Note: the PDK is modified. The flow below ran on IHP SG13G2 with a modified .lib file, in which the cells' delays, pin capacitances and power were randomly rescaled. The results are therefore not those of the original IHP SG13G2. The other PDK files (.lef, .gds, wire RC) are unchanged.

===== src/rtl/sa_seq_pkg.sv =====
// Shared types and constant helpers for the systolic-array sequencer.
// Widths are derived from the array geometry at elaboration time.
package sa_seq_pkg;

    typedef enum logic [2:0] {
        IDLE  = 3'd0,
        CLEAR = 3'd1,
        FEED  = 3'd2,
        DRAIN = 3'd3,
        DONE  = 3'd4
    } state_t;

    function automatic int max_i(input int a, input int b);
        return (a > b) ? a : b;
    endfunction

    // One down-counter covers both FEED (K cycles) and DRAIN (M+N-1 cycles).
    function automatic int cnt_width(input int k, input int m, input int n);
        int span;
        span = max_i(k, m + n - 1);
        return (span > 1) ? $clog2(span) : 1;
    endfunction

    function automatic int idx_width(input int k);
        return (k > 1) ? $clog2(k) : 1;
    endfunction

    function automatic int lane_lsb(input int lane, input int dw);
        return lane * dw;
    endfunction

endpackage


===== src/rtl/sa_skew_line.sv =====
// DEPTH-stage data+valid delay line used to skew one array edge lane.
// DEPTH=0 is a straight wire.
module sa_skew_line #(
    parameter int DEPTH      = 1,
    parameter int DATA_WIDTH = 8
) (
    input  logic                  clk,
    input  logic                  reset,
    input  logic [DATA_WIDTH-1:0] i_data,
    input  logic                  i_vld,
    output logic [DATA_WIDTH-1:0] o_data,
    output logic                  o_vld
);

    if (DEPTH == 0) begin : g_pass
        logic w_unused_clk_rst;
        assign w_unused_clk_rst = clk ^ reset;
        assign o_data = i_data;
        assign o_vld  = i_vld;
    end else begin : g_regs
        logic [DEPTH-1:0][DATA_WIDTH-1:0] r_data;
        logic [DEPTH-1:0]                 r_vld;

        always_ff @(posedge clk) begin
            if (reset) begin
                r_data <= '0;
                r_vld  <= '0;
            end else begin
                r_data[0] <= i_data;
                r_vld[0]  <= i_vld;
                for (int s = 1; s < DEPTH; s++) begin
                    r_data[s] <= r_data[s-1];
                    r_vld[s]  <= r_vld[s-1];
                end
            end
        end

        assign o_data = r_data[DEPTH-1];
        assign o_vld  = r_vld[DEPTH-1];
    end

endmodule


===== src/rtl/sa_sequencer.sv =====
// Job sequencer for the MxN systolic MAC array: clear, stream K operand slices
// with diagonal skew, wait for the wavefront to reach the far corner, pulse done.
module sa_sequencer
    import sa_seq_pkg::*;
#(
    parameter  int M          = 4,
    parameter  int N          = 4,
    parameter  int K          = 4,
    parameter  int DATA_WIDTH = 8,
    localparam int KW         = idx_width(K),
    localparam int CW         = cnt_width(K, M, N)
) (
    input  logic                    clk,
    input  logic                    reset,
    input  logic                    start,
    output logic                    busy,
    output logic                    done,
    output logic                    clear_acc,
    output logic                    a_rd_en,
    output logic [KW-1:0]           a_rd_k,
    input  logic [M*DATA_WIDTH-1:0] a_rd_data,
    output logic                    b_rd_en,
    output logic [KW-1:0]           b_rd_k,
    input  logic [N*DATA_WIDTH-1:0] b_rd_data,
    output logic [M*DATA_WIDTH-1:0] a_feed,
    output logic [M-1:0]            a_feed_vld,
    output logic [N*DATA_WIDTH-1:0] b_feed,
    output logic [N-1:0]            b_feed_vld
);

    state_t        r_state;
    state_t        w_next;
    logic [CW-1:0] r_cnt;
    logic          w_cnt_zero;
    logic [KW-1:0] w_rd_k;
    logic          r_rd_vld;

    assign w_cnt_zero = (r_cnt == '0);
    // Counter runs down, slice index runs up.
    assign w_rd_k     = KW'(CW'(K - 1) - r_cnt);

    always_ff @(posedge clk) begin
        if (reset) r_state <= IDLE;
        else       r_state <= w_next;
    end

    always_comb begin
        w_next = r_state;
        case (r_state)
            IDLE:    if (start) w_next = CLEAR;
            CLEAR:   w_next = FEED;
            FEED:    if (w_cnt_zero) w_next = DRAIN;
            DRAIN:   if (w_cnt_zero) w_next = DONE;
            DONE:    w_next = IDLE;
            default: w_next = IDLE;
        endcase
    end

    always_comb begin
        busy      = (r_state != IDLE);
        done      = (r_state == DONE);
        clear_acc = (r_state == CLEAR);
        a_rd_en   = (r_state == FEED);
        b_rd_en   = (r_state == FEED);
        a_rd_k    = (r_state == FEED) ? w_rd_k : '0;
        b_rd_k    = (r_state == FEED) ? w_rd_k : '0;
    end

    // Reloaded on entry to FEED (K-1) and DRAIN (M+N-2); holds at zero elsewhere.
    always_ff @(posedge clk) begin
        if (reset)                            r_cnt <= '0;
        else if (r_state == CLEAR)            r_cnt <= CW'(K - 1);
        else if (r_state == FEED && w_cnt_zero) r_cnt <= CW'(M + N - 2);
        else if (!w_cnt_zero)                 r_cnt <= r_cnt - 1'b1;
    end

    always_ff @(posedge clk) begin
        if (reset) r_rd_vld <= 1'b0;
        else       r_rd_vld <= (r_state == FEED);
    end

    for (genvar i = 0; i < M; i++) begin : g_a
        logic [DATA_WIDTH-1:0] w_d;
        logic                  w_v;
        sa_skew_line #(.DEPTH(i), .DATA_WIDTH(DATA_WIDTH)) u_skew (
            .clk    (clk),
            .reset  (reset),
            .i_data (a_rd_data[lane_lsb(i, DATA_WIDTH) +: DATA_WIDTH]),
            .i_vld  (r_rd_vld),
            .o_data (w_d),
            .o_vld  (w_v)
        );
        // Invalid lanes present zero so the array MACs nothing.
        assign a_feed[lane_lsb(i, DATA_WIDTH) +: DATA_WIDTH] = w_v ? w_d : '0;
        assign a_feed_vld[i] = w_v;
    end

    for (genvar j = 0; j < N; j++) begin : g_b
        logic [DATA_WIDTH-1:0] w_d;
        logic                  w_v;
        sa_skew_line #(.DEPTH(j), .DATA_WIDTH(DATA_WIDTH)) u_skew (
            .clk    (clk),
            .reset  (reset),
            .i_data (b_rd_data[lane_lsb(j, DATA_WIDTH) +: DATA_WIDTH]),
            .i_vld  (r_rd_vld),
            .o_data (w_d),
            .o_vld  (w_v)
        );
        assign b_feed[lane_lsb(j, DATA_WIDTH) +: DATA_WIDTH] = w_v ? w_d : '0;
        assign b_feed_vld[j] = w_v;
    end

endmodule

===== config.mk =====
export PLATFORM = ihp-sg13g2
export DESIGN_NAME = sa_sequencer
export DESIGN_NICKNAME = d
export VERILOG_FILES = /design/src/rtl/sa_seq_pkg.sv /design/src/rtl/sa_skew_line.sv /design/src/rtl/sa_sequencer.sv
export SDC_FILE = /design/constraint.sdc
export NUM_CORES = 1
export LEC_CHECK = 0
export ABC_AREA = 1
export BUFFER_PORTS_ARGS = -buffer_cell sg13g2_buf_2
export CAP_MARGIN = 30
export CORE_AREA = 18 18 151 154
export DETAILED_ROUTE_END_ITERATION = 8
export DIE_AREA = 0 0 169 172
export GPL_TIMING_DRIVEN = 0
export LIB_FILES = /design/modified/sg13g2_stdcell_typ_1p20V_25C.lib
export PLACE_DENSITY = 0.9
export SLEW_MARGIN = 40
export SYNTH_ARGS = -nofsm -noshare
export SYNTH_HDL_FRONTEND = slang
export SYNTH_HIERARCHICAL = 1
export SYNTH_SLANG_ARGS = --single-unit

===== constraint.sdc =====
create_clock -name clk -period 1.2 [get_ports clk]
set_input_delay 0.24 -clock clk [delete_from_list [all_inputs] [get_ports clk]]
set_output_delay 0.24 -clock clk [all_outputs]
set_load 0.02 [all_outputs]

===== ihp-sg13g2_excerpts/config.mk =====
# From ihp-sg13g2/config.mk (excerpt)
# The design's config.mk overrides what is set with ?=.
export DONT_USE_CELLS += \
sg13g2_lgcp_1 \
sg13g2_sighold \
sg13g2_slgcp_1 \
sg13g2_dfrbp_2
export IO_PLACER_V ?= Metal2
export IO_PLACER_H ?= Metal3
export CORE_MARGIN ?= 17.5
export PLACE_DENSITY ?= 0.65
export MIN_ROUTING_LAYER    ?= Metal2
export MAX_ROUTING_LAYER    ?= Metal5

===== ihp-sg13g2_excerpts/tech.lef =====
# From ihp-sg13g2/lef/sg13g2_tech.lef (excerpt)
LAYER Metal1
  TYPE ROUTING ;
  DIRECTION HORIZONTAL ;
  PITCH 0.42 ;
  WIDTH 0.16 ;
END Metal1
LAYER Metal2
  TYPE ROUTING ;
  DIRECTION VERTICAL ;
  PITCH 0.48 ;
  WIDTH 0.20 ;
END Metal2
LAYER Metal3
  TYPE ROUTING ;
  DIRECTION HORIZONTAL ;
  PITCH 0.42 ;
  WIDTH 0.20 ;
END Metal3
LAYER Metal4
  TYPE ROUTING ;
  DIRECTION VERTICAL ;
  PITCH 0.48 ;
  WIDTH 0.20 ;
END Metal4
LAYER Metal5
  TYPE ROUTING ;
  DIRECTION HORIZONTAL ;
  PITCH 0.42 ;
  WIDTH 0.20 ;
END Metal5
# From ihp-sg13g2/lef/sg13g2_stdcell.lef (excerpt)
SITE CoreSite
  CLASS CORE ;
  SIZE 0.48 BY 3.78 ;
END CoreSite

===== ihp-sg13g2_excerpts/setRC.tcl =====
# From ihp-sg13g2/setRC.tcl (excerpt)
# kohm/um and pF/um, for estimates until the routed wires are extracted.
set_layer_rc -layer Metal2 -resistance 2.53519E-03 -capacitance 1.69121E-04
set_layer_rc -layer Metal3 -resistance 1.54329E-03 -capacitance 1.82832E-04
set_layer_rc -layer Metal4 -resistance 6.31424E-04 -capacitance 1.66454E-04
set_layer_rc -layer Metal5 -resistance 6.84051E-04 -capacitance 8.57431E-05
set_wire_rc -signal -resistance 2.07259E-03 -capacitance 1.73072E-04
set_wire_rc -clock -resistance 2.48603E-03 -capacitance 1.44812E-04

===== ihp-sg13g2_excerpts/modified/cells.lib =====
/* Modified .lib (not the original IHP SG13G2 values) */
/* Excerpt of the modified library that the flow read. It holds, for a selection of cell families,
   the type with the most total area after synthesis of the first run. Some cells of the worst setup
   path after layout of the first run are included. Some of that path's arcs have their delay table,
   with only the index points near the path's slews and loads. The other tables are samples, cut to
   their first index points. Other cells, attributes and tables are omitted. */
/* /design/modified/sg13g2_stdcell_typ_1p20V_25C.lib (modified) */
library (sg13g2_stdcell_typ_1p20V_25C) {
  delay_model : table_lookup;
  capacitive_load_unit (1,pf);
  leakage_power_unit : "1pW";
  time_unit : "1ns";
  voltage_unit : "1V";
  nom_voltage : 1.2;
  power_lut_template (POWER_7x7ds1) {
    variable_1 : input_transition_time;
    variable_2 : total_output_net_capacitance;
  }
  lu_table_template (TIMING_DELAY_7x7ds1) {
    variable_1 : input_net_transition;
    variable_2 : total_output_net_capacitance;
  }
  power_lut_template (passive_POWER_7x1ds1) {
    variable_1 : input_transition_time;
  }
  cell (sg13g2_and3_1) {
    area : 12.7008;
    cell_leakage_power : 255.192;
    pin (X) {
      direction : "output";
      function : "(A*B*C)";
      timing () {
        related_pin : "A";
        timing_sense : positive_unate;
        timing_type : combinational;
        cell_rise (TIMING_DELAY_7x7ds1) {
          index_1 ("0.0186, 0.0966");
          index_2 ("0.001, 0.0234");
          values ( \
            "0.159124, 0.292949", \
            "0.215409, 0.350138" \
          );
        }
      }
    }
    pin (A) {
      direction : "input";
      capacitance : 0.00355001;
    }
    pin (B) {
      direction : "input";
      capacitance : 0.00352017;
    }
    pin (C) {
      direction : "input";
      capacitance : 0.00353147;
    }
  }
  cell (sg13g2_buf_16) {
    area : 45.36;
    cell_leakage_power : 1731.74;
    pin (X) {
      direction : "output";
      function : "A";
    }
    pin (A) {
      direction : "input";
      capacitance : 0.0219944;
    }
  }
  cell (sg13g2_buf_8) {
    area : 23.5872;
    pin (X) {
      direction : "output";
      function : "A";
      timing () {
        related_pin : "A";
        timing_sense : positive_unate;
        timing_type : combinational;
        cell_rise (TIMING_DELAY_7x7ds1) {
          index_1 ("0.0186, 0.0966, 0.174");
          index_2 ("0.001, 0.1872");
          values ( \
            "0.0821295, 0.189205", \
            "0.137707, 0.246512", \
            "0.173866, 0.285556" \
          );
        }
      }
    }
    pin (A) {
      direction : "input";
      capacitance : 0.0110499;
    }
  }
  cell (sg13g2_dfrbpq_1) {
    area : 48.9888;
    cell_leakage_power : 1056.77;
    pin (Q) {
      direction : "output";
      function : "IQ";
    }
    pin (CLK) {
      direction : "input";
      capacitance : 0.00351749;
      internal_power () {
        rise_power (passive_POWER_7x1ds1) {
          index_1 ("0.0186, 0.0966, 0.174");
          values ( \
            "0.00784323, 0.00756895, 0.0075877" \
          );
        }
      }
    }
    pin (D) {
      direction : "input";
      capacitance : 0.00180292;
    }
    pin (RESET_B) {
      direction : "input";
      capacitance : 0.00646006;
    }
    ff (IQ,IQN) {
      clear : "RESET_B'";
      clocked_on : "CLK";
      next_state : "D";
    }
  }
  cell (sg13g2_dfrbpq_2) {
    area : 50.8032;
    pin (Q) {
      direction : "output";
      function : "IQ";
      timing () {
        related_pin : "CLK";
        timing_sense : non_unate;
        timing_type : rising_edge;
        cell_fall (TIMING_DELAY_7x7ds1) {
          index_1 ("0.0186, 0.0966, 0.174");
          index_2 ("0.001, 0.0468, 0.078");
          values ( \
            "0.256866, 0.35292, 0.406911", \
            "0.314734, 0.410678, 0.464727", \
            "0.35372, 0.449655, 0.503711" \
          );
        }
      }
    }
    pin (CLK) {
      direction : "input";
      capacitance : 0.00352941;
    }
    pin (D) {
      direction : "input";
      capacitance : 0.00180757;
    }
    pin (RESET_B) {
      direction : "input";
      capacitance : 0.00651601;
    }
    ff (IQ,IQN) {
      clear : "RESET_B'";
      clocked_on : "CLK";
      next_state : "D";
    }
  }
  cell (sg13g2_inv_1) {
    area : 5.4432;
    cell_leakage_power : 137.347;
    pin (Y) {
      direction : "output";
      function : "!(A)";
      timing () {
        related_pin : "A";
        timing_sense : negative_unate;
        timing_type : combinational;
        cell_rise (TIMING_DELAY_7x7ds1) {
          index_1 ("0.0186, 0.0966");
          index_2 ("0.001, 0.0234");
          values ( \
            "0.0211816, 0.0874438", \
            "0.0410284, 0.1312" \
          );
        }
      }
      internal_power () {
        related_pin : "A";
        rise_power (POWER_7x7ds1) {
          index_1 ("0.0186, 0.0966, 0.174");
          index_2 ("0.001, 0.0234, 0.039");
          values ( \
            "0.00163984, 0.00210873, 0.00210228", \
            "0.00163935, 0.00184772, 0.00193051", \
            "0.00183751, 0.00178756, 0.00183758" \
          );
        }
      }
    }
    pin (A) {
      direction : "input";
      capacitance : 0.00306817;
    }
  }
  cell (sg13g2_nand2_1) {
    area : 7.2576;
    cell_leakage_power : 147.867;
    pin (Y) {
      direction : "output";
      function : "!(A*B)";
    }
    pin (A) {
      direction : "input";
      capacitance : 0.00305909;
    }
    pin (B) {
      direction : "input";
      capacitance : 0.00315681;
    }
  }
  cell (sg13g2_nand2_2) {
    area : 10.8864;
    pin (Y) {
      direction : "output";
      function : "!(A*B)";
      timing () {
        related_pin : "A";
        timing_sense : negative_unate;
        timing_type : combinational;
        cell_fall (TIMING_DELAY_7x7ds1) {
          index_1 ("0.0186, 0.0966");
          index_2 ("0.001, 0.0468");
          values ( \
            "0.0341436, 0.158039", \
            "0.059857, 0.208959" \
          );
        }
      }
    }
    pin (A) {
      direction : "input";
      capacitance : 0.00592712;
    }
    pin (B) {
      direction : "input";
      capacitance : 0.00605592;
    }
  }
  cell (sg13g2_nor2_2) {
    area : 10.8864;
    cell_leakage_power : 237.181;
    pin (Y) {
      direction : "output";
      function : "!(A+B)";
      timing () {
        related_pin : "A";
        timing_sense : negative_unate;
        timing_type : combinational;
        cell_rise (TIMING_DELAY_7x7ds1) {
          index_1 ("0.0186, 0.0966, 0.174");
          index_2 ("0.001, 0.0234");
          values ( \
            "0.0393946, 0.106203", \
            "0.0627281, 0.136898", \
            "0.0745904, 0.16073" \
          );
        }
      }
      internal_power () {
        related_pin : "B";
        rise_power (POWER_7x7ds1) {
          index_1 ("0.0186, 0.0966");
          index_2 ("0.001, 0.0234");
          values ( \
            "0.00357645, 0.0042567", \
            "0.00353582, 0.00377805" \
          );
        }
      }
    }
    pin (A) {
      direction : "input";
      capacitance : 0.00678988;
    }
    pin (B) {
      direction : "input";
      capacitance : 0.00655705;
    }
  }
  cell (sg13g2_o21ai_1) {
    area : 9.072;
    cell_leakage_power : 162.099;
    pin (Y) {
      direction : "output";
      function : "!((A1+A2)*B1)";
      timing () {
        related_pin : "A1";
        timing_sense : negative_unate;
        timing_type : combinational;
        cell_rise (TIMING_DELAY_7x7ds1) {
          index_1 ("0.0186, 0.0966, 0.174");
          index_2 ("0.001, 0.0234");
          values ( \
            "0.112294, 0.375693", \
            "0.160185, 0.430134", \
            "0.191325, 0.476725" \
          );
        }
      }
    }
    pin (A1) {
      direction : "input";
      capacitance : 0.00364127;
    }
    pin (A2) {
      direction : "input";
      capacitance : 0.00360785;
    }
    pin (B1) {
      direction : "input";
      capacitance : 0.0034664;
    }
  }
  cell (sg13g2_tiehi) {
    area : 7.2576;
    cell_leakage_power : 64.4534;
    pin (L_HI) {
      direction : "output";
      function : "1";
    }
  }
  cell (sg13g2_xnor2_1) {
    area : 14.5152;
    cell_leakage_power : 222.034;
    pin (Y) {
      direction : "output";
      function : "!(A^B)";
      timing () {
        related_pin : "A";
        timing_sense : non_unate;
        timing_type : combinational;
        cell_rise (TIMING_DELAY_7x7ds1) {
          index_1 ("0.0186, 0.0966, 0.174");
          index_2 ("0.001, 0.0234, 0.039");
          values ( \
            "0.0821381, 0.281487, 0.417284", \
            "0.123726, 0.33006, 0.466407", \
            "0.149561, 0.372014, 0.509539" \
          );
        }
      }
    }
    pin (A) {
      direction : "input";
      capacitance : 0.00792672;
    }
    pin (B) {
      direction : "input";
      capacitance : 0.00717452;
    }
  }
}

(results with the modified .lib)
# The excerpt's cells in the synthesized netlist of the first run
[synth_cells_by_type]
columns = ["lib_cell", "n", "total_area_um2"]
rows = [
  ["dfrbpq_1", 115, 5633.7],
  ["nor2_2", 62, 675.0],
  ["inv_1", 120, 653.2],
  ["buf_16", 10, 453.6],
  ["tiehi", 7, 50.8],
  ["nand2_1", 5, 36.3],
  ["xnor2_1", 2, 29.0],
  ["and3_1", 1, 12.7],
  ["nand2_2", 1, 10.9],
  ["o21ai_1", 1, 9.1],
  ["types not in the excerpt (9)", 196, 1582.2],
  ["total", 520, 9146.4],
]

# Slew, load and delay along the final worst setup path of the first run
# Extracted parasitics: loads include the wires, and delays are computed at the effective capacitance, not at the whole load.
[layout_launch]
path_kind = "register to output"
launch_clock_arrival_ns = 0.7203
[layout_arcs]
columns = ["lib_cell", "pins", "edges", "input_wire_delay_ns", "in_slew_ns", "fanout", "load_pF", "cell_delay_ns"]
rows = [
  ["dfrbpq_2", "CLK -> Q", "rise -> fall", 0.0000, 0.0611, 3, 0.0263, 0.3412],
  ["nor2_2", "A -> Y", "fall -> rise", 0.0006, 0.0813, 2, 0.0128, 0.0962],
  ["nand2_2", "A -> Y", "rise -> fall", 0.0002, 0.0768, 4, 0.0286, 0.1390],
  ["nor2_2", "A -> Y", "fall -> rise", 0.0005, 0.1251, 2, 0.0212, 0.1378],
  ["buf_8", "A -> X", "rise -> rise", 0.0003, 0.1363, 1, 0.0188, 0.1667],
  ["buf_8", "A -> X", "rise -> rise", 0.0005, 0.0415, 1, 0.0356, 0.1181],
]
[layout_path_end]
arrival_ns = 1.7226
t_required_ns = 0.9600
slack_ns = -0.7626

(results with the modified .lib)
==> flow_metrics.py, run 1 <==
metrics = {
    "critical_path": {
        "crit_required_ns": 0.96,
        "cp_top_family": "simple AND/OR/NAND/NOR gates",
        "crit_buf_inv": 2,
        "max_stage_delay_ns": 0.34,
        "crit_path_top_delay_cell": "dfrbpq_2",
        "arrival_ns": 1.72,
        "crit_chain": "nor2_2 -> nand2_2 -> nor2_2 -> buf_8 -> buf_8",
        "start_kind": "flop",
        "critPathKind": "flop to output pin",
        "crit_fanout": 4,
        "endpoint_kind": "output pin",
    },
    "placed_design": {
        "placed_cell_area_um2": 11200,
        "gp_congestion": 0.566,
        "dp.final_hpwl_um": 11200,
        "port_buffers": 131,
        "place_ws_ns": -1.28,
    },
    "cells_and_area": {
        "finalCoreUtilization_pct": 76.4,
        "area_growth_pct": 46.5,
        "n_antenna_cell": 0,
        "final_cell_area_um2": 13400,
        "drive_above_1_share_pct": 39.1,
        "n_fill_cell": 680,
        "fin_nets": 935,
    },
    "sta": {
        "slew_violations": 0,
        "drv_fanout": 1,
        "fin_ws_ns": -0.763,
        "period_needed_ns": 1.96,
        "slew_headroom_pct": 86.8,
        "max_freq_mhz": 510,
        "fin_crit_sh_pct": 164,
        "worstMarginPinSlew_ns": 0.331,
        "rsz0062_at_grt": "true",
        "fin_skew_ns": 0.0102,
        "fin_hold_ws_ns": 0.0462,
        "setup_tns_ns": -39.02,
        "finalSetupViolCount": 87,
        "final-hold-violation-count": 0,
    },
    "clock_network": {
        "cts-root-buf": "buf_4",
        "htreeDepth": 5,
        "cts_buffers": 49,
        "cts_max_path_buffers": 3,
        "clock_latency_ns": 0.73,
        "clkTransAtPathRegs_ns": 0.06,
        "cts_tree": "built",
        "cts.sinks": 115,
    },
    "routing": {
        "drt_iter0_drc": 185,
        "dr.pass1.iters": 4,
        "drc_errors": 0,
        "viasPerCell": 4.31,
        "vias": 3786,
        "antenna_left": 0,
        "wl_um": 18200,
        "wl_per_cell_um": 20.7,
    },
    "grt": {
        "globalRoutemetal4Util_pct": 0.562,
        "metal3_usage_pct": 9.42,
        "grt_busiest_layer": "Metal2",
        "grt_pass1_vias": 3676,
        "overflow": 0,
        "antenna_found_initial": 0,
        "grt_first_pass_wirelength_um": 27000,
        "grt.total_usage_pct": 8.48,
        "grtUsagemetal2_pct": 26.3,
        "grt_max_degree": 17,
    },
    "die": {
        "num_rows": 35,
        "dieArea_um2": 29100,
        "coreArea_um2": 17500,
        "num_io_pins": 148,
        "die_h_um": 172,
        "start_util_pct": 52.2,
        "n_tap_cell": 0,
        "fp.dieW_um": 169,
    },
    "synth": {
        "synthMuxAreaShare_pct": 0,
        "synthTopCellsByCount": "inv_1, dfrbpq_1, nor2b_1",
        "yosysSeqAreaShare_pct": 61.6,
        "yosysUniqueCellTypes": 19,
        "synth_simple_gate_area_share_pct": 20.2,
        "avgSynthCellArea_um2": 17.6,
        "syn-instance-count": 520,
        "ys_top_cells_by_area": "dfrbpq_1, nor2_2, inv_1",
        "synthXorXnorAreaFrac_pct": 0.317,
        "yosysTopAreaCell": "dfrbpq_1",
        "syn-cell-area_um2": 9150,
        "synth_most_common_cell": "inv_1",
        "synth_compound_area_share_pct": 0.0992,
        "ys_warn_count": 11,
        "yosysTopAreaCellShare_pct": 61.6,
        "synth-main-ff-cell": "dfrbpq_1",
        "ys_ff_latch": 115,
        "synth_comb_area_leader": "simple AND/OR/NAND/NOR gates",
    },
    "power_and_ir_drop": {
        "p_per_area_nw_per_um2": 658,
        "p_leak_nw": 514,
        "peakVddDrop_mv": 9.84,
    },
    "status": {
        "violations": "max-fanout violations, negative setup slack",
        "status": "finished with violations",
    },
    "hold_path": {
        "hold_path_class": "primary input to flop",
    },
    "job": {
        "maxCapViolations": 0,
    },
}
[power by group]
| group | total [mW] | switching, mW | internal (mW) |
|---|---|---|---|
| Combinational | 1.49 | 0.841 | 0.653 |
| Sequential | 3.98 | 0.116 | 3.86 |
| Clock | 3.34 | 1.40 | 1.95 |
[layout make-up]
| type | count | area, um2 | share of cell area [%] |
|---|---|---|---|
| sequential | 115 | 5650 | 42.2 |
| tie | 115 | 835 | 6.23 |
| multi-input combinational | 204 | 2020 | 15.1 |
| buffer | 42 | 737 | 5.50 |
| clock buffer | 62 | 974 | 7.27 |
| inverter | 123 | 735 | 5.49 |
| timing repair buffer | 218 | 2450 | 18.3 |
[cells in the final DEF, fill, tap and decap left out, types with 9 or more instances in the layout]
cell type	synthesis	layout
nor2b_2	1	22
dfrbpq_1	115	106
dlygate4sd3_1	0	51
inv_1	120	111
dfrbpq_2	0	9
buf_16	10	10
buf_2	0	155
nor2_2	62	64
tiehi	7	115
nor2b_1	67	46
buf_1	61	45
buf_4	0	33
nor2_1	57	55
buf_8	0	28
[worst register-to-register path, stage delays in order, from the launching register on]
cell and delay [ns]:
dfrbpq_2 0.34, nor2_2 0.10, buf_2 0.15, buf_1 0.11, buf_1 0.10, buf_1 0.11, buf_1 0.12, buf_1 0.12
buf_1 0.12, buf_1 0.12, inv_1 0.05, nor3_2 0.08, nor2b_1 0.05, nor2b_1 0.08
[cell families (layout without fill, tap and decap cells)]
logic type | after synthesis | in the layout
AO/OA/AOI/OAI | 1 | 1
XOR/XNOR | 2 | 2
buffers and inverters | 194 | 445
flip-flops | 115 | 115
other | 7 | 115
AND/OR/NAND/NOR | 201 | 201
[through the flow]
| step | power (mW) | std cells |
|---|---|---|
| 6_report | 8.82 | 879 |
| 5_1_grt | 9.22 | 879 |
| 4_1_cts | 8.67 | 880 |
| 3_5_place_dp | 5.04 | 774 |
| 3_3_place_gp | 4.99 | 759 |
| 2_1_floorplan | 4.70 | 628 |
[flip-flops by register name, summed over array words and instances, names as in the netlist, 3 cells and up]
signal and flops:
r_cnt 3, r_state 3, g_a.u_skew/g_regs.r_data 24, g_a.u_skew/g_regs.r_vld 5, g_a.u_skew/o_data 24, g_b.u_skew/g_regs.r_data 24
g_b.u_skew/o_data 24, g_b.u_skew/g_regs.r_vld 5
[routing by layer]
layer / routed length, um / up-vias
Metal1: - / 2093
Metal2: 11700 / 1574
Metal3: 5610 / 115
Metal4: 931 / 4
Metal5: 34 / -
[path summary, 6_finish.rpt]
| check | from | end | slack (ns) | cells past startpoint |
|---|---|---|---|---|
| worst max-delay path | r_state[2]$_SDFFE_PP0P_ | b_rd_k[0] | -0.76 | 5 |
| worst min-delay path | reset | r_cnt[0]$_SDFFE_PP0P_ | 0.05 | 3 |
| worst max register to register | r_state[2]$_SDFFE_PP0P_ | r_state[0]$_SDFFE_PP0P_ | -0.66 | 13 |
| worst min register to register | g_b[2].u_skew/g_regs.r_vld[0]$_SDFF_PP0_ | g_b[2].u_skew/g_regs.r_vld[1]$_SDFF_PP0_ | 0.37 | 2 |
[repair_timing]
action	in CTS	in global routing
pin swaps	3	5
endpoints found under the hold margin	50	1
resized for setup	51	39
setup buffers	22	3
setup endpoints to repair	133	119
hold buffers	49	2
No activity file was read; power rests on OpenSTA's default activity.
==> run 2, diff against run 1 <==
Settings changed: PLACE_DENSITY 0.9 to 0.8.
(results with the modified .lib)
==> flow_metrics.py, run 2 (synthesis gave the netlist of run 1 again) <==
metrics = {
    "sta": {
        "setup_tns_ns": -36.74,
        "fin_ws_ns": -0.703,
        "slew_violations": 0,
        "worstMarginPinSlew_ns": 0.399,
        "max_freq_mhz": 526,
        "period_needed_ns": 1.90,
        "fin_crit_sh_pct": 159,
        "fin_hold_ws_ns": 0.0800,
        "finalSetupViolCount": 86,
        "rsz0062_at_grt": "true",
        "drv_fanout": 1,
        "final-hold-violation-count": 0,
        "slew_headroom_pct": 84.1,
        "fin_skew_ns": 0.00909,
    },
    "critical_path": {
        "crit_fanout": 3,
        "r2r_setup_slack_ns": -0.19,
        "reg2reg_to": "r_cnt[0]$_SDFFE_PP0P_",
        "arrival_ns": 1.66,
        "rr_worst_depth": 7,
        "r2r-start": "r_state[2]$_SDFFE_PP0P_",
        "endpoint_kind": "output pin",
        "start_kind": "flop",
        "crit_required_ns": 0.96,
        "critPathKind": "flop to output pin",
    },
    "routing": {
        "drt_iter0_drc": 167,
        "antenna_left": 0,
        "wl_um": 17000,
        "dr.pass1.iters": 4,
        "vias": 3634,
        "drc_errors": 0,
        "wl_per_cell_um": 19.6,
        "viasPerCell": 4.20,
    },
    "die": {
        "num_rows": 35,
        "die_h_um": 172,
        "fp.dieW_um": 169,
        "num_io_pins": 148,
        "start_util_pct": 52.2,
        "coreArea_um2": 17500,
        "n_tap_cell": 0,
        "dieArea_um2": 29100,
    },
    "power_and_ir_drop": {
        "p_leak_nw": 513,
        "finalPower_mw": 8.77,
        "p_per_area_nw_per_um2": 657,
        "peakVddDrop_mv": 9.03,
    },
    "grt": {
        "grt.total_usage_pct": 8.20,
        "grt_max_degree": 17,
        "antenna_found_initial": 0,
        "grt_first_pass_wirelength_um": 26400,
        "grt_pass1_vias": 3739,
        "overflow": 0,
    },
    "clock_network": {
        "clock_latency_ns": 0.73,
        "cts-root-buf": "buf_4",
        "cts.sinks": 115,
        "cts_buffers": 49,
        "htreeDepth": 5,
        "cts_tree": "built",
        "clkTransAtPathRegs_ns": 0.06,
        "cts_max_path_buffers": 3,
    },
    "cells_and_area": {
        "drive_above_1_share_pct": 39.7,
        "finalCoreUtilization_pct": 76.1,
        "final_cell_area_um2": 13300,
        "final_cells": 865,
        "fin_nets": 921,
        "area_growth_pct": 45.8,
        "final_common_cell": "buf_2",
        "n_antenna_cell": 0,
        "mostFrequentLayoutCells": "buf_2, tiehi, inv_1, dfrbpq_1, nor2_2",
    },
    "placed_design": {
        "placed_cell_area_um2": 11200,
        "place_inst": 773,
        "port_buffers": 131,
        "place_ws_ns": -1.21,
        "gp_congestion": 0.587,
        "dp.final_hpwl_um": 11400,
    },
    "hold_path": {
        "hold_path_class": "primary input to flop",
        "hold_path_depth": 3,
        "hold_start": "reset",
        "holdPathEnd": "g_b[1].u_skew/o_vld$_SDFF_PP0_",
    },
    "status": {
        "violations": "max-fanout violations, negative setup slack",
        "status": "finished with violations",
    },
    "job": {
        "maxCapViolations": 0,
    },
}
[run 2: changes by cell type in the layout (fill, tap and decap cells not counted), sizes merged]
| cell | change |
|---|---|
| buf | -13 |
| dlygate4sd3 | -1 |
[run 2: repair_timing]
| action | CTS | global route |
|---|---|---|
| endpoints found under the setup margin | 114 | 87 |
| gates resized for setup | 63 | 34 |
| setup buffers | 18 | 5 |
| hold endpoints to repair | 50 | 0 |
| hold buffers | 50 | 0 |
| pin swaps | 5 | 1 |
| cloned | 0 | 0 |
[run 2: layout make-up]
class | instances | area, um2
sequential | 115 | 5650
fill | 715 | 4190
timing repair buffer | 207 | 2410
buffer | 39 | 719
multi-input combinational | 204 | 2010
tie | 115 | 835
clock buffer | 62 | 974
inverter | 123 | 740
[run 2: worst max-delay path, stage by stage, from the launching register on]
cell and delay, ns:
dfrbpq_2 0.31, buf_1 0.15, buf_2 0.15, nor3_2 0.12, buf_2 0.21
[run 2: worst max-delay path by stage]
stage / slack [ns] / to / start / cells past startpoint
global route: -0.80 / b_rd_k[1] / r_state[0]$_SDFFE_PP0P_ / 5
finish: -0.70 / clear_acc / r_state[2]$_SDFFE_PP0P_ / 4
CTS: -0.72 / b_rd_k[1] / r_state[0]$_SDFFE_PP0P_ / 5
detailed placement: -1.21 / g_a[2].u_skew/g_regs.r_data[6]$_SDFF_PP0_ / reset / 7
floorplan: 0.01 / b_rd_k[0] / r_state[2]$_SDFFE_PP0P_ / 4
global placement: -0.28 / g_b[3].u_skew/o_data[4]$_SDFF_PP0_ / reset / 4
[run 2: layer usage]
metal,global-route usage [%],share of wire [%],wire (um),vias to the layer above
Metal1,-,-,-,2067
Metal2,25.3,65,11100,1515
Metal3,9.64,33,5600,52
Metal4,0,1.6,265,0
Metal5,0,0,0,-
[run 2: report_power, final]
| group | switching [mW] | total (mW) | internal (mW) |
|---|---|---|---|
| registers | 0.104 | 3.97 | 3.86 |
| clock network | 1.38 | 3.33 | 1.95 |
| logic | 0.809 | 1.47 | 0.662 |
| total | 2.29 | 8.77 | 6.47 |
==> run 3, diff against run 2 <==
Settings changed: ABC_AREA 1 to 0, BUFFER_PORTS_ARGS -buffer_cell sg13g2_buf_2 to -buffer_cell sg13g2_buf_4, CORE_AREA 18 18 151 154 to 18 18 145 148, DIE_AREA 0 0 169 172 to 0 0 163 166, PLACE_DENSITY 0.8 to 0.81.
(results with the modified .lib)
==> flow_metrics.py, run 3 <==
metrics = {
    "die": {
        "die_h_um": 166,
        "num_rows": 34,
        "n_tap_cell": 0,
        "start_util_pct": 50.5,
        "dieArea_um2": 27100,
        "fp.dieW_um": 163,
        "coreArea_um2": 16300,
        "num_io_pins": 148,
    },
    "critical_path": {
        "crit_required_ns": 0.96,
        "arrival_ns": 1.79,
        "r2r_setup_slack_ns": -0.51,
        "cp_top_family": "simple AND/OR/NAND/NOR gates",
        "crit_top_cell": "nor2_2",
        "crit_path_top_delay_cell": "dfrbpq_2",
        "crit_buf_inv": 2,
        "endpoint_kind": "output pin",
        "max_stage_delay_ns": 0.34,
        "crit_fanout": 4,
        "crit_chain": "nor2_2 -> nand2_2 -> nor2_2 -> buf_2 -> buf_8",
        "start_kind": "flop",
        "critPathKind": "flop to output pin",
    },
    "sta": {
        "worstMarginPinSlew_ns": 0.428,
        "period_needed_ns": 2.03,
        "fin_skew_ns": 0.0116,
        "slew_violations": 0,
        "finalSetupViolCount": 88,
        "setup_tns_ns": -53.14,
        "rsz0062_at_grt": "true",
        "drv_fanout": 1,
        "fin_ws_ns": -0.831,
        "max_freq_mhz": 492,
        "fin_crit_sh_pct": 169,
        "final-hold-violation-count": 0,
        "slew_headroom_pct": 82.9,
    },
    "routing": {
        "wl_per_cell_um": 26.6,
        "vias": 3734,
        "viasPerCell": 4.73,
        "dr.pass1.iters": 4,
        "antenna_left": 0,
        "drc_errors": 0,
        "drt_iter0_drc": 232,
        "wl_um": 21000,
    },
    "clock_network": {
        "clock_latency_ns": 0.73,
        "cts_tree": "built",
        "cts_max_path_buffers": 3,
        "htreeDepth": 5,
        "cts-root-buf": "buf_4",
        "cts_buffers": 49,
        "cts.sinks": 115,
        "clkTransAtPathRegs_ns": 0.06,
    },
    "grt": {
        "grt_first_pass_wirelength_um": 27300,
        "grt_pass1_vias": 3695,
        "grt_max_degree": 17,
        "overflow": 0,
        "grt.total_usage_pct": 9.13,
        "antenna_found_initial": 0,
    },
    "synth": {
        "ys_ff_latch": 115,
        "ys_warn_count": 11,
        "ys_top_cells_by_area": "dfrbpq_1, nor2b_1, and2_1",
        "yosysTopAreaCell": "dfrbpq_1",
        "synthTopCellsByCount": "dfrbpq_1, nor2b_1, and2_1",
        "avgSynthCellArea_um2": 21.0,
        "synth-main-ff-cell": "dfrbpq_1",
        "yosysTopAreaCellShare_pct": 68.4,
        "yosysSeqAreaShare_pct": 68.4,
        "syn-cell-area_um2": 8230,
        "syn-instance-count": 392,
        "yosysUniqueCellTypes": 22,
        "synth_most_common_cell": "dfrbpq_1",
    },
    "placed_design": {
        "port_buffers": 131,
        "placed_cell_area_um2": 11100,
        "place_ws_ns": -0.850,
        "place_inst": 654,
        "gp_congestion": 0.622,
        "dp.final_hpwl_um": 11400,
    },
    "power_and_ir_drop": {
        "p_per_area_nw_per_um2": 598,
        "p_leak_nw": 442,
        "peakVddDrop_mv": 7.65,
    },
    "cells_and_area": {
        "mostFrequentLayoutCells": "buf_4, tiehi, dfrbpq_1, nor2b_1, buf_8",
        "area_growth_pct": 70.0,
        "final_cell_area_um2": 14000,
        "fin_nets": 846,
        "final_cells": 790,
        "final_common_cell": "buf_4",
        "n_antenna_cell": 0,
        "drive_above_1_share_pct": 38.2,
    },
    "status": {
        "status": "finished with violations",
        "violations": "max-fanout violations, negative setup slack",
    },
    "job": {
        "maxCapViolations": 0,
    },
    "hold_path": {
        "hold_path_class": "primary input to flop",
    },
}
==> run 3: worst paths after layout <==
kind / startpoint / cells after the start / endpoint
worst max register to register: r_state[2]$_SDFFE_PP0P_ / 8 / r_cnt[1]$_SDFFE_PP0P_
worst max-delay path: r_state[2]$_SDFFE_PP0P_ / 5 / b_rd_k[0]
worst min-delay path: reset / 4 / g_b[3].u_skew/o_data[0]$_SDFF_PP0_
worst min register to register: g_a[3].u_skew/g_regs.r_vld[0]$_SDFF_PP0_ / 1 / g_a[3].u_skew/g_regs.r_vld[1]$_SDFF_PP0_
==> run 3: cell families (layout without fill, tap and decap cells) <==
kind of cell	Yosys count	after routing	synth area share, %
flip-flops	115	115	68.4
AND/OR/NAND/NOR	194	194	22.2
buffers and inverters	70	360	7.89
multiplexers	1	1	0.220
AO/OA/AOI/OAI	5	5	0.617
other	7	115	0.617
==> run 3: per-stage QoR <==
stage / util [%] / hold WS, ns / power, mW
floorplan: - / 0.313 / 4.29
global placement: 67.1 / 0.356 / 4.56
detailed placement: 68.1 / 0.358 / 4.60
CTS: 82.7 / 0.155 / 8.15
global route: 85.9 / 0.143 / 8.71
finish: 85.9 / 0.163 / 8.37
==> run 3: cell type report <==
| type | count | area (um2) |
|---|---|---|
| plain buffers | 62 | 695 |
| flip-flops and latches | 115 | 5650 |
| tie cells | 115 | 835 |
| inverters | 3 | 23.6 |
| repair buffers | 233 | 3810 |
| clock buffers | 62 | 974 |
| multi-input cells | 200 | 2000 |
| fillers | 470 | 2290 |
==> run 3: timing repair <==
item	CTS	global route
endpoints found under the hold margin	50	0
hold buffers	54	0
resized for setup	72	79
setup endpoints to repair	99	86
pin swaps	6	9
setup buffers	18	13
==> run 3: worst min-delay path, stage by stage <==
cell and delay [ns]:
buf_4 0.10, buf_1 0.25, buf_8 0.21, nor2b_1 0.03
==> run 3: report_power, final <==
group | total, mW | internal [mW] | switching (mW)
clock | 3.34 | 1.95 | 1.40
combinational | 1.15 | 0.608 | 0.538
sequential | 3.88 | 3.81 | 0.0717
total | 8.37 | 6.37 | 2.01
==> run 3: metal layers <==
layer | wire length [um] | vias to the layer above | track usage (%)
Metal5 | 4 | - | 0
Metal4 | 1060 | 2 | 0.343
Metal3 | 7550 | 130 | 12.3
Metal2 | 12400 | 1683 | 25.3
Metal1 | - | 1919 | -
